[src/rtl/trsq_pkg.sv]
// trsq_pkg: shared types and constants for the TRSQ8 program sequencer.
// Holds the per-cycle action encoding, default vector layout and clog2.
package trsq_pkg;

   typedef enum logic [2:0] {
      ACT_IRQ,
      ACT_HALT,
      ACT_JUMP,
      ACT_CALL,
      ACT_RET,
      ACT_SKIP,
      ACT_INC
   } act_e;

   localparam int TRSQ_VEC_BASE   = 4;
   localparam int TRSQ_VEC_STRIDE = 4;

   function automatic int trsq_clog2(input int v);
      int r;
      r = 0;
      for (int i = 0; i < 31; i++)
         if ((1 << i) < v) r = i + 1;
      return r;
   endfunction

endpackage

[src/rtl/trsq_irq_arb.sv]
// trsq_irq_arb: irq edge detect, pending bits, mask and priority pick.
// TRSQ_IRQ_SYNC_EN adds a 2-flop synchroniser ahead of edge detection.
module trsq_irq_arb
   import trsq_pkg::*;
#(
   parameter int IRQ_N = 4
) (
   input  logic             clk,
   input  logic             rst_n,
   input  logic [IRQ_N-1:0] irq,
   input  logic [IRQ_N-1:0] mask,
   input  logic             en,
   output logic             eligible,
   output logic [2:0]       index,
   output logic [IRQ_N-1:0] ack
);

   logic [IRQ_N-1:0] irq_s;
   logic [IRQ_N-1:0] irq_d;
   logic [IRQ_N-1:0] pend;
   logic [IRQ_N-1:0] rise;
   logic [IRQ_N-1:0] req;
   logic [IRQ_N-1:0] sel;

`ifdef TRSQ_IRQ_SYNC_EN
   logic [IRQ_N-1:0] sync1;
   logic [IRQ_N-1:0] sync2;

   // Two-flop synchroniser for asynchronous request pins
   always_ff @(posedge clk or negedge rst_n) begin
      if (!rst_n) begin
         sync1 <= '0;
         sync2 <= '0;
      end else begin
         sync1 <= irq;
         sync2 <= sync1;
      end
   end

   assign irq_s = sync2;
`else
   assign irq_s = irq;
`endif

   assign rise     = irq_s & ~irq_d;
   assign req      = pend & mask;
   assign eligible = en & (|req);

   // Lowest enabled pending channel wins
   always_comb begin
      index = '0;
      for (int i = IRQ_N - 1; i >= 0; i--)
         if (req[i]) index = 3'(i);
      sel = eligible ? (IRQ_N'(1) << index) : '0;
   end

   // A new edge beats a same-cycle ack so the channel is not lost
   always_ff @(posedge clk or negedge rst_n) begin
      if (!rst_n) begin
         irq_d <= '0;
         pend  <= '0;
         ack   <= '0;
      end else begin
         irq_d <= irq_s;
         pend  <= (pend & ~sel) | rise;
         ack   <= sel;
      end
   end

endmodule

[src/rtl/trsq_seq.sv]
// trsq_seq: TRSQ8 program sequencer (PC, return stack, irq entry).
// Define TRSQ_IRQ_SYNC_EN to synchronise irq_ip inside trsq_irq_arb.
module trsq_seq
   import trsq_pkg::*;
#(
   parameter  int PC_W        = 13,
   parameter  int STACK_DEPTH = 4,
   parameter  int IRQ_N       = 4,
   parameter  int VEC_BASE    = TRSQ_VEC_BASE,
   parameter  int VEC_STRIDE  = TRSQ_VEC_STRIDE,
   localparam int DW          = trsq_clog2(STACK_DEPTH + 1)
) (
   input  logic             clk_ip,
   input  logic             reset_n_ip,
   output logic [PC_W-1:0]  prom_addr_op,
   input  logic             jump_ip,
   input  logic             call_ip,
   input  logic [PC_W-1:0]  jump_addr_ip,
   input  logic             ret_ip,
   input  logic             reti_ip,
   input  logic             skip_ip,
   input  logic             halt_ip,
   input  logic [IRQ_N-1:0] irq_ip,
   input  logic [IRQ_N-1:0] irq_mask_ip,
   input  logic             gie_ip,
   output logic [IRQ_N-1:0] irq_ack_op,
   output logic             squash_op,
   output logic             in_isr_op,
   output logic [DW-1:0]    depth_op,
   output logic             stack_ovf_op,
   output logic             stack_unf_op
);

   localparam int AW = (STACK_DEPTH > 1) ? trsq_clog2(STACK_DEPTH) : 1;

   logic [PC_W-1:0] pc;
   logic [PC_W-1:0] pc_inc;
   logic [PC_W-1:0] pc_skip;
   logic [PC_W-1:0] vec;
   logic [PC_W-1:0] push_val;
   logic [PC_W-1:0] stk [STACK_DEPTH];
   logic [DW-1:0]   ptr;
   logic [AW-1:0]   wr_idx;
   logic [AW-1:0]   rd_idx;
   logic            full;
   logic            empty;
   logic            in_isr;
   logic            ovf;
   logic            unf;
   logic            elig;
   logic [2:0]      idx;
   act_e            act;

   trsq_irq_arb #(.IRQ_N(IRQ_N)) u_arb (
      .clk      (clk_ip),
      .rst_n    (reset_n_ip),
      .irq      (irq_ip),
      .mask     (irq_mask_ip),
      .en       (gie_ip & ~in_isr),
      .eligible (elig),
      .index    (idx),
      .ack      (irq_ack_op)
   );

   assign pc_inc   = pc + PC_W'(1);
   assign pc_skip  = pc + PC_W'(2);
   assign vec      = PC_W'(VEC_BASE) + PC_W'(VEC_STRIDE) * PC_W'(idx);
   assign full     = (ptr == DW'(STACK_DEPTH));
   assign empty    = (ptr == '0);
   assign wr_idx   = AW'(ptr);
   assign rd_idx   = AW'(ptr - DW'(1));
   assign push_val = (act == ACT_IRQ && !halt_ip) ? pc : pc_inc;

   // Pick this cycle's single action in priority order
   always_comb begin
      if (elig)                   act = ACT_IRQ;
      else if (halt_ip)           act = ACT_HALT;
      else if (jump_ip)           act = ACT_JUMP;
      else if (call_ip)           act = ACT_CALL;
      else if (ret_ip || reti_ip) act = ACT_RET;
      else if (skip_ip)           act = ACT_SKIP;
      else                        act = ACT_INC;
   end

   // PC, return stack and status flags
   always_ff @(posedge clk_ip or negedge reset_n_ip) begin
      if (!reset_n_ip) begin
         pc     <= '0;
         ptr    <= '0;
         in_isr <= 1'b0;
         ovf    <= 1'b0;
         unf    <= 1'b0;
         for (int i = 0; i < STACK_DEPTH; i++)
            stk[i] <= '0;
      end else begin
         case (act)
            ACT_IRQ, ACT_CALL: begin
               pc <= (act == ACT_IRQ) ? vec : jump_addr_ip;
               if (act == ACT_IRQ) in_isr <= 1'b1;
               if (full) begin
                  ovf <= 1'b1;
               end else begin
                  stk[wr_idx] <= push_val;
                  ptr         <= ptr + DW'(1);
               end
            end
            ACT_HALT: pc <= pc;
            ACT_JUMP: pc <= jump_addr_ip;
            ACT_RET: begin
               if (reti_ip) in_isr <= 1'b0;
               if (empty) begin
                  unf <= 1'b1;
                  pc  <= pc_inc;
               end else begin
                  pc  <= stk[rd_idx];
                  ptr <= ptr - DW'(1);
               end
            end
            ACT_SKIP: pc <= pc_skip;
            default:  pc <= pc_inc;
         endcase
      end
   end

   assign prom_addr_op = pc;
   assign squash_op    = (act == ACT_IRQ);
   assign in_isr_op    = in_isr;
   assign depth_op     = ptr;
   assign stack_ovf_op = ovf;
   assign stack_unf_op = unf;

endmodule

[config.mk]
export PLATFORM = ihp-sg13g2
export DESIGN_NAME = trsq_seq
export DESIGN_NICKNAME = d
export VERILOG_FILES = /design/src/rtl/trsq_pkg.sv /design/src/rtl/trsq_irq_arb.sv /design/src/rtl/trsq_seq.sv
export SDC_FILE = /design/constraint.sdc
export NUM_CORES = 1
export LEC_CHECK = 0
export BUFFER_PORTS_ARGS = -buffer_cell sg13g2_buf_2
export CAP_MARGIN = 20
export CORE_ASPECT_RATIO = 0.9
export CORE_UTILIZATION = 43
export DETAILED_ROUTE_END_ITERATION = 16
export SETUP_SLACK_MARGIN = 0.05
export SLEW_MARGIN = 40
export SYNTH_ARGS = -nofsm -noshare
export SYNTH_HDL_FRONTEND = slang
export SYNTH_SLANG_ARGS = --single-unit
export TNS_END_PERCENT = 5
[constraint.sdc]
create_clock -name clk_ip -period 1.45 [get_ports clk_ip]
set_input_delay 0.145 -clock clk_ip [delete_from_list [all_inputs] [get_ports clk_ip]]
set_output_delay 0.145 -clock clk_ip [all_outputs]
set_load 0.01 [all_outputs]
* Yosys cells after proc, flatten, opt, wreduce, memory -nomap -nowiden
Cells that the tools add are included.
** Word-level totals
- Output and inout port bits :: 24
- Word-level logic and storage cells :: 84
- Flip-flop bits (word level) :: 83
- Bits of input ports :: 30
** Cells by class
- $lt $le $gt $ge :: 3
- Mux-type cells :: 27
- Equal/unequal tests :: 10
- Bitwise gates (word level) :: 12
- Reductions and logical operators :: 14
- $add $sub $neg :: 5
- Shift operators :: 1
** Operators with widths (number)
- $mux 13 :: 6
- $pmux 13 s5 :: 1
- $bwmux 52 :: 1
- $mux 3 :: 9
- $bmux 13 s2 :: 1
- $demux 13 s2 :: 1
- $add 13x1->13 const B :: 1
- $add 13x2->13 const B :: 1
- $and 4x4->4 :: 3
- $eq 3x3->1 const B :: 3
- $ne 2x2->1 const B :: 4
- $not 4->4 :: 2
- $add 3x5->6 const A :: 1
- $eq 3x2->1 const B :: 2
- $ge 3x3->1 const B :: 2
- $logic_not 3->1 :: 2
- $mux 2 :: 3
- $not 2->3 :: 2
- $pmux 3 s2 :: 1
- $reduce_and 2->1 :: 3
- $reduce_and 3->1 :: 2
- $mux 4 :: 1
- $or 4x4->4 :: 1
- $reduce_or 4->1 :: 1
- other kinds (14) :: 18

* Longest topological paths before layout
Gate-level depths: netlist (run 1).
- Word-level depth :: 10
- Gate-level depth with buffers :: 11
- Mapped depth without buffers :: 7

* Cells and area by module
Synthesis (run 1) repeated with hierarchy kept, for this count alone.
** Unflattened totals
- Cells, all modules :: 501
- Area, all modules :: 8679.7 µm²
** Modules (own cells, without submodules)
- trsq_seq :: times used 1, area an instance 7823.4 µm², sequential area each 3478.2 µm², cells each 459
- trsq_irq_arb :: times used 1, area an instance 856.2 µm², sequential area each 587.9 µm², cells each 42

* Worst setup path before layout (run 1)
No wires, ideal clock.
- Kind :: register to register
- From :: reg pc[7] (netlist: prom_addr_op[7])
- To :: reg stk[12] (netlist name)
- Setup time :: 0.130 ns
- Path slack :: 0.141 ns
- Stages on the path, launching flop included :: 8
- Data required time :: 1.320 ns
- Period minus slack after synthesis :: 1.309 ns
- Path buffers :: 1
- Data arrival time :: 1.180 ns
- Path through :: dfrbpq_1 -> buf_16 -> nand4_1 -> nor3_2 -> nand3_1 -> nand2b_1 -> xnor2_1 -> o21ai_1
** On the way
- Longest elaborated chain between the ends :: 3
** Ends and longest elaborated chain
- start, declared :: RTL line trsq_seq.sv:36 : logic [PC_W-1:0] pc;
- start signal, assigned :: RTL line trsq_seq.sv:98 : pc <= (act == ACT_IRQ) ? vec : jump_addr_ip;
- start signal, assigned :: RTL line trsq_seq.sv:107 : ACT_HALT: pc <= pc;
- start signal, assigned :: RTL line trsq_seq.sv:108 : ACT_JUMP: pc <= jump_addr_ip;
- $add 13x1->13 :: RTL line trsq_seq.sv:65 : assign pc_inc = pc + PC_W'(1);
- $mux 13 :: RTL line trsq_seq.sv:72 : assign push_val = (act == ACT_IRQ && !halt_ip) ? pc : pc_inc;
- $bwmux 52 :: RTL line trsq_seq.sv:103 : stk[wr_idx] <= push_val;
- end signal, assigned by index :: RTL line trsq_seq.sv:103
- end, declared :: RTL line trsq_seq.sv:41 : logic [PC_W-1:0] stk [STACK_DEPTH];
Every way passes these cells.
A chain may end at the register's enable or synchronous reset.

* Final worst setup path (run 1)
- From :: reg pc[3] (netlist: prom_addr_op[3])
- To :: reg pc[12] (netlist: prom_addr_op[12])
** On the way
- Longest elaborated chain between the ends :: 3
- Elaborated cells between the ends (all ways) :: 4
- Classes of those cells :: add/sub (2); mux (2)
** Ends and longest elaborated chain
- $add 13x1->13 :: RTL line trsq_seq.sv:65
- $mux 13 :: RTL line trsq_seq.sv:111 : if (empty) begin
- $pmux 13 s5 (*) :: RTL line trsq_seq.sv:96 : case (act)
Every way passes the cells marked *; elsewhere a longest branch is shown, timed or not.

==> results of run 1 <==
[cell families after synthesis]
| kind of cell | synth area share |
|---|---|
| AND/OR/NAND/NOR | 0.170 |
| AO/OA/AOI/OAI | 0.158 |
| flip-flops | 0.485 |
| buffers and inverters | 0.0764 |
| XOR/XNOR | 0.0398 |
| multiplexers | 0.0699 |
[repair_timing]
action | CTS | global route
resized for setup | 1 | 29
hold buffers | 4 | 0
pin swaps | 0 | 23
gates cloned | 0 | 0
setup buffers | 0 | 6
endpoints found under the setup margin | 2 | 58
hold endpoints to repair | 4 | 0
[metal layers]
layer	up-vias	global-route usage	wire, um
Metal1	2035	-	-
Metal2	1936	0.189	8700
Metal3	126	0.139	8830
Metal4	6	0	572
Metal5	-	0	21
[flip-flops by register name (all words and copies together) (netlist names)]
signal / count
stk: 52
u_arb.irq_d: 4
u_arb.pend: 4
u_arb.ack: 4
prom_addr_op: 13
stack_unf_op: 1
in_isr_op: 1
stack_ovf_op: 1
depth_op: 3
[path summary, 6_finish.rpt]
kind	depth (start not counted)	from	endpoint
worst max-delay path	7	prom_addr_op[3]	prom_addr_op[12]
worst max register to register	7	prom_addr_op[3]	prom_addr_op[12]
min in group asynchronous	1	reset_n_ip	stk[11]
worst min register to register	1	stack_ovf_op	stack_ovf_op
max in group asynchronous	3	reset_n_ip	stk[27]
worst min-delay path	3	irq_mask_ip[0]	u_arb.ack[0]
[cell usage after synthesis]
master	n
nand2_1	63
or3_1	1
and4_1	3
and2_1	7
buf_2	12
inv_1	20
xnor2_1	14
nor2b_1	11
or2_1	4
inv_2	2
buf_8	8
nand3b_1	2
dfrbpq_1	83
nor2_1	38
nand4_1	4
mux2_1	5
and3_1	1
nor4_1	5
mux4_1	13
nor3_2	2
nor3_1	6
nand2b_1	5
o21ai_1	59
nor2_2	4
buf_4	5
buf_1	14
nand3_1	9
a21oi_1	34
a21o_1	10
buf_16	1
a221oi_1	11
a22oi_1	18
nor4_2	2
xor2_1	9
[power by group]
group          switching, mW  total [mW]  internal, mW
Clock                  0.790        2.47          1.68
Combinational           1.75        3.20          1.45
Sequential             0.347        4.71          4.36
Total                   2.88        10.4          7.49
[critical path, cell delays in order (launching register included)]
cell      delay [ps]
dfrbpq_1         200
nand4_1          130
buf_2            140
nor4_1           190
xnor2_1          120
a221oi_1         220
a21o_1           170
a22oi_1           80
[through the flow]
stage | hold WS, ps | power, mW | std cells
after floorplan | 177 | 6.90 | 485
after global placement | 243 | 7.71 | 586
after detailed placement | 245 | 7.80 | 586
after CTS | 30.8 | 10.3 | 620
after global routing | 40.2 | 10.9 | 626
final | 51.9 | 10.4 | 626
[area by class of cell]
cell class	count	share of cell area
flip-flops and latches	83	0.402
multi-input cells	340	0.364
repair buffers	151	0.140
clock buffers	17	0.0741
inverters	22	0.0126
clock inverters	13	0.00699
==> impl_results.md, run 1 <==
- Routed vias: between 4,000 and 5,000
- Final Skew: 12.8 ps
- Post-DP HPWL: around 14 mm
- Register bit total from synthesis: 83
- Crit path max fanout: 6
- Final core occ: 0.536
- Gp weighted congestion: 0.505
- RSZ-0062 raised after global routing: true
- Clock transition at path regs: 30 ps
- Slew Limit Fails: 0
- Syn Std Cell Area: 8380 um^2
- Sequential fraction of the synthesis area: 0.485
- Post-synth top area cell: dfrbpq_1
- Routed Antenna Nets: 0
- Syn. warnings: 1
- Failing checks: max-fanout violations
- Final setup fails: 0
- GRT Resource Usage Total: 0.0808
- Yosys cell types: 34
- Setup slack after layout: 66.6 ps
- Multi-input gate area: 3690 um^2
- First-pass GRT wire length: 28.2 mm
- Synthesized instance count: 485
- Vias in the first global route: around 4,200
- TAP cells: 0
- Port buffer count: 53
- Most frequent cells in the layout: dfrbpq_1 (82), buf_2 (75), nand2_1 (63), o21ai_1 (59), buf_1 (58)
- Fillers: 1,030
- Status: finished, violations left
- P&R area growth vs syn: 20.7%
- Die Ht: 167 um
- Dpl ws: 3.92 ps
- Max-fanout violation count: 1
- Largest net degree at the start of global routing: 17
- Worst skew pair latency: approximately 300 ps
- Worst min path class: input pin to flop
- Initial DRC Count: 215
- CTS tree: built
- Syn_nets: 515
- Core footprint: roughly 19,000 um^2
- DRC errors left: 0
- Max cap viols: 0
- Crit Path Class: flop to flop
- Reg2Reg Setup Slack: between 60 and 70 ps
- Share of post-route cells with drive strength above 1: 0.193
- Synth top area share: 0.485
- Worst Path Required: 1610 ps
- Ant diodes: 0
- Antenna violations before repair: 0
- Worst Max-Slew Pin Slew: between 300 and 400 ps
- Die ar.: 30,500 um^2
- Setup tns final: 0 ps
- Overflow after GRT: 0
- CP endpoint kind: flop
- Drt total wl: ~18 mm
- Min cycle time layout: roughly 1400 ps
- Initial Util: 0.444
- Avg Cell Area, Syn: 17.3 um^2
- Die X: 182 um
- 1st-pass router iterations: 5
- Worst setup SP type: flop
- F_max: 0.723 GHz
- CTS buffer count: 17
- Leak Pwr: around 620 nW
- CP arrival: 1540 ps
- Final Hold Fails: 0
- Power Dens Cells: 1030 nW/um^2
- WL per Instance: 28.9 um
- Vias per inst: 6.55
- Htree depth: 4
- Max-slew headroom: 0.871
- CTS root buffer: buf_8
- Commonest non-fill, non-tap cell in the layout: dfrbpq_1
- Cell area after layout: a little over 10,000 um^2
- Row cnt: 34
- Placed standard-cell area: 9070 um^2
- Synth top area cells: dfrbpq_1 (49%), o21ai_1 (6.4%), mux4_1 (5.9%)
- Clock sink total: 83
- I/O pins: 54
- FF+latch area: 4070 um^2
- VDD IR-drop max: 13.9 mV
- Bufs on Longest Clock Path: 2
- Final Net Count: 645
- Tcrit/Tclk final: 0.954
Note: power is estimated with default switching activity, not from simulation.
==> run 2, diff against run 1 <==
- clock period: 1.45 -> 1.61 ns (I/O delays scaled with it)
==> impl_results.md, run 2 (synthesis results as in run 1) <==
- Reg-to-reg endpoint: prom_addr_op[10]
- TAP cells: 0
- Max-slew headroom: 0.876
- Dpl ws: 131 ps
- Commonest non-fill, non-tap cell in the layout: dfrbpq_1
- Routed vias: 4,041
- Max reg flops: 52
- Die ar.: between 30,000 and 40,000 um^2
- Max cap viols: 0
- Hold Path Origin: irq_mask_ip[1]
- WL per Instance: 28.9 um
- Setup slack after layout: 174 ps
- Final Skew: around 5.3 ps
- Ant diodes: 0
- CTS root buffer: buf_8
- Metal3 GRT Util: 0.140
- Metal2 Use GR: 0.180
- Hold slack: 64.5 ps
- Share of power burned in the clock network: 0.240
- Failing checks: max-fanout violations
- Cell area after layout: 9900 um^2
- Core footprint: 18,900 um^2
- Crit Path Class: flop to flop
- Worst Max-Slew Pin Slew: 311 ps
- Setup tns final: 0 ps
- Status: finished, violations left
- Crit path cell chain: a22oi_1, a21o_1, inv_2, buf_1, nor3_2, buf_1, o21ai_1, a21o_1, a22oi_1
- Min cycle time layout: 1440 ps
- Crit path max fanout: 6
- DRC errors left: 0
- I/O pins: 54
- CP endpoint kind: flop
- Initial Util: 0.444
- Bufs on Longest Clock Path: 2
- GRT Resource Usage Total: 0.0792
- Die X: 182 um
- CTS tree: built
- Largest Register: stk
- VDD IR-drop max: roughly 13 mV
- Port buffer count: 53
- Switching share of power: 0.276
- Max-fanout violation count: 1
- Final Net Count: 631
- CP arrival: 1600 ps
- Drt total wl: 17.7 mm
- Worst Path Required: 1770 ps
- R2R Path Start: u_arb.pend[2]
- Placed standard-cell area: between 8000 and 9000 um^2
- Share of post-route cells with drive strength above 1: 0.162
- NetSw: 2.54 mW
- Leak Pwr: roughly 620 nW
- First-pass GRT wire length: about 28 mm
- Most frequent cells in the layout: dfrbpq_1 (83), buf_1 (64), buf_2 (63), nand2_1 (61), o21ai_1 (59)
- Clock transition at path regs: 30 ps
- Vias in the first global route: 4,032
- 1st-pass router iterations: 5
- CP max-delay cell: dfrbpq_1
- Final setup fails: 0
- Worst skew pair latency: 290 ps
- CTS buffer count: 17
- WL Metal2: 8.19 mm
- Power, Total: between 9 and 10 mW
- Largest net degree at the start of global routing: 17
- Routed Antenna Nets: 0
- Htree depth: 4
- Hold Crit Depth: 3
- WL Metal4: 698 um
- Seq pwr share: 0.466
- Fraction of power consumed by combinational cells: 0.294
- Fillers: 1,083
- Initial DRC Count: 186
- Tcrit/Tclk final: 0.892
- Metal4 Use GR: 0.000588
- R2R depth: 9
- Die Ht: approximately 170 um
- Clock sink total: 83
- GRT busiest layer: Metal2
- Gp weighted congestion: slightly below 0.5
- Slew Limit Fails: 0
- Internal: between 6 and 7 mW
- Final Hold Fails: 0
- Antenna violations before repair: 0
- Reg2Reg Setup Slack: about 170 ps
- Peak per-stage delay on the critical path: 190 ps
- Overflow after GRT: 0
- Power Dens Cells: around 930 nW/um^2
- Worst setup SP type: flop
- Crit path from: u_arb.pend[2]
- Worst min path class: input pin to flop
- Row cnt: 34
- Worst Hold End: u_arb.ack[1]
- Routed wl Metal3: 8.78 mm
- Vias per inst: between 6 and 7
- F_max: 0.697 GHz
- Post-DP HPWL: 13.8 mm
- P&R area growth vs syn: 18.1%
- RSZ-0062 raised after global routing: true
run 2: changes by cell type in the layout (fill, tap and decap cells not counted), sizes merged:
cell	change
buf	-14
run 2: area by class of cell:
cell class              instances  area (um^2)  area share
multi-input cells             340         3680       0.372
clock buffers                  17          749      0.0757
inverters                      22          123      0.0125
flip-flops and latches         83         4070       0.411
repair buffers                137         1210       0.122
clock inverters                13         70.8     0.00715
run 2: power by group through the flow:
stage	clock, mW	combinational, mW	sequential [mW]
finish	2.20	2.70	4.28
global placement	0	2.63	4.28
floorplan	0	2.00	4.21
CTS	2.22	2.69	4.28
detailed placement	0	2.66	4.31
global route	2.31	2.99	4.35
run 2: worst max-delay path: cells and delay by family, from the launching register on:
kind | cells | cell delay, ps
AO/OA/AOI/OAI | 5 | 580
buffers and inverters | 3 | 350
flip-flops | 1 | 190
AND/OR/NAND/NOR | 1 | 170
run 2: worst max path at each step:
stage,to,slack (ps),cells after the start
6_report,prom_addr_op[10],170,9
5_1_grt,stk[38],50,6
4_1_cts,squash_op,120,6
3_5_place_dp,prom_addr_op[8],130,9
3_3_place_gp,stk[43],150,8
2_1_floorplan,stk[12],300,7
run 2: routing by layer:
layer | part of all wire | vias to the layer above
Metal5 | 0.0020 | -
Metal4 | 0.039 | 2
Metal3 | 0.50 | 128
Metal2 | 0.46 | 1896
Metal1 | - | 2015
run 2: through the flow:
step,cells,utilization
4_1_cts,609,0.522
6_report,612,0.524
3_3_place_gp,575,0.475
5_1_grt,612,0.524
2_1_floorplan,485,-
3_5_place_dp,575,0.475
run 2: timing repair:
action,4_1_cts,5_1_grt
hold buffers,4,0
resized for setup,0,5
setup buffers,0,3
setup endpoints to repair,0,33
endpoints found under the hold margin,4,0
==> run 3, diff against run 2 <==
- BUFFER_PORTS_ARGS: -buffer_cell sg13g2_buf_2 -> default
- CORE_MARGIN: default -> 24
- DONT_BUFFER_PORTS: default -> 1
==> impl_results.md, run 3 (synthesis results as in run 1) <==
- WL Metal4: 492 um
- Largest net degree at the start of global routing: 84
- Hold slack: -23.9 ps
- RSZ-0062 raised after global routing: true
- Initial DRC Count: 245
- Vias in the first global route: 3,879
- Internal: 6.57 mW
- CP arrival: about 1600 ps
- Drt total wl: 17.8 mm
- R2R Path Start: in_isr_op
- Initial Util: 0.444
- Fraction of power consumed by combinational cells: 0.285
- Seq pwr share: 0.471
- Core footprint: 18,900 um^2
- NetSw: about 2.5 mW
- Port buffer count: 0
- Reg-to-reg endpoint: stk[25]
- Routed vias: 3,817
- CTS root buffer: buf_8
- Setup tns final: 0 ps
- WL Metal2: slightly above 8 mm
- F_max: between 0.6 and 0.7 GHz
- GRT Resource Usage Total: 0.0672
- Routed wl Metal3: between 9 and 10 mm
- Final Skew: between 5 and 6 ps
- Commonest non-fill, non-tap cell in the layout: dfrbpq_1
- Post-DP HPWL: 13.2 mm
- Max-fanout violation count: 2
- Final Net Count: 569
- Worst Max-Slew Pin Slew: between 600 and 700 ps
- First-pass GRT wire length: 26.9 mm
- Htree depth: 4
- Min cycle time layout: 1480 ps
- Worst min path class: input pin to async pin
- Final Hold Fails: 44
- Routed Antenna Nets: 0
- Crit path max fanout: 8
- Antenna violations before repair: 0
- Peak per-stage delay on the critical path: 220 ps
- Worst Path Required: between 1500 and 2000 ps
- Worst setup SP type: flop
- Leak Pwr: between 600 and 700 nW
- I/O pins: 54
- Gp weighted congestion: 0.558
- Clock sink total: 83
- Failing checks: negative hold slack, max-fanout violations
- Crit path to: stk[25]
- Reg2Reg Setup Slack: 130 ps
- Share of power burned in the clock network: 0.244
- Crit Path Class: flop to flop
- Placed standard-cell area: ~8400 um^2
- DRC errors left: 0
- 1st-pass router iterations: 4
- Row cnt: 34
- Vias per inst: ~6.9
- Tcrit/Tclk final: 0.918
- CTS buffer count: 17
- Cell area after layout: 9410 um^2
- Status: finished, violations left
- Crit path from: in_isr_op
- Overflow after GRT: 0
- Die Ht: 180 um
- R2R depth: 8
- Die ar.: between 30,000 and 40,000 um^2
- CP endpoint kind: flop
- Switching share of power: 0.274
- Worst skew pair latency: 300 ps
- VDD IR-drop max: between 8 and 9 mV
- Ant diodes: 0
- CTS tree: built
- Max cap viols: 0
- Largest Register: stk
- Max-slew headroom: 0.754
- Final setup fails: 0
- WL per Instance: roughly 32 um
- Slew Limit Fails: 0
- Crit path cell chain: nand2b_1, a21o_2, inv_2, or2_1, nand3b_1, buf_8, buf_2, o21ai_1
- Share of post-route cells with drive strength above 1: 0.0782
- Bufs on Longest Clock Path: 2
- Clock transition at path regs: roughly 30 ps
- CP max-delay cell: a21o_2
- P&R area growth vs syn: 12.4%
- Die X: about 200 um
- Max reg flops: 52
- Most frequent cells in the layout: dfrbpq_1 (83), nand2_1 (63), o21ai_1 (59), buf_1 (50), nor2_1 (38)
- Power Dens Cells: ~960 nW/um^2
- TAP cells: 0
## run 3: cell count changes in the layout (fill, tap and decap cells not counted), sizes merged
cell / delta
dlygate4sd3: +6
buf: -68
## run 3: critical path, delay by kind of cell (launching register included)
family	cells	cell delay [ps]
DFF	1	180
and+or+nand+nor	3	490
buffers and inverters	3	340
AOI/OAI and AO/OA	2	330
## run 3: repair_timing
item                       4_1_cts  5_1_grt
gates resized for setup          0        2
setup endpoints to repair        0       48
setup buffers                    0        4
hold endpoints to repair        11        2
hold buffers                     8        2
## run 3: final cells by class
type / count / area, um^2
Sequential cell: 83 / 4070
Fill cell: 1075 / 9460
Timing Repair Buffer: 75 / 731
Multi-Input combinational cell: 340 / 3670
Clock buffer: 17 / 749
Clock inverter: 13 / 70.8
Inverter: 22 / 123
## run 3: worst min path at each step
stage / to / cells after the start / slack, ps / startpoint
after floorplan: u_arb.irq_d[0] / 0 / 190 / irq_ip[0]
after global placement: u_arb.irq_d[3] / 0 / 190 / irq_ip[3]
after detailed placement: u_arb.irq_d[3] / 0 / 190 / irq_ip[3]
after CTS: stk[7] / 0 / 10 / reset_n_ip
after global routing: stk[8] / 0 / 5 / reset_n_ip
final: stk[47] / 0 / -20 / reset_n_ip
## run 3: power by group through the flow
stage,Combinational (mW),Clock (mW),Sequential [mW]
global route,2.83,2.32,4.33
CTS,2.54,2.24,4.27
detailed placement,2.51,0,4.29
finish,2.58,2.21,4.26
floorplan,2.00,0,4.21
global placement,2.46,0,4.27
## run 3: per-stage QoR
step	hold slack, ps	setup WS, ps	utilization	cells	power, mW
final	-23.9	132	0.499	550	9.05
after global routing	5.29	29.6	0.499	550	9.48
after CTS	12.3	85.9	0.494	544	9.06
after detailed placement	194	110	0.444	506	6.80
after global placement	194	149	0.444	506	6.73
after floorplan	193	301	-	485	6.21
## run 3: routing by layer
layer / up-vias / part of all wire / track usage
Metal1: 1887 / - / -
Metal2: 1810 / 0.46 / 0.147
Metal3: 115 / 0.51 / 0.123
Metal4: 5 / 0.028 / 0
Metal5: - / 0.0048 / 0.000685
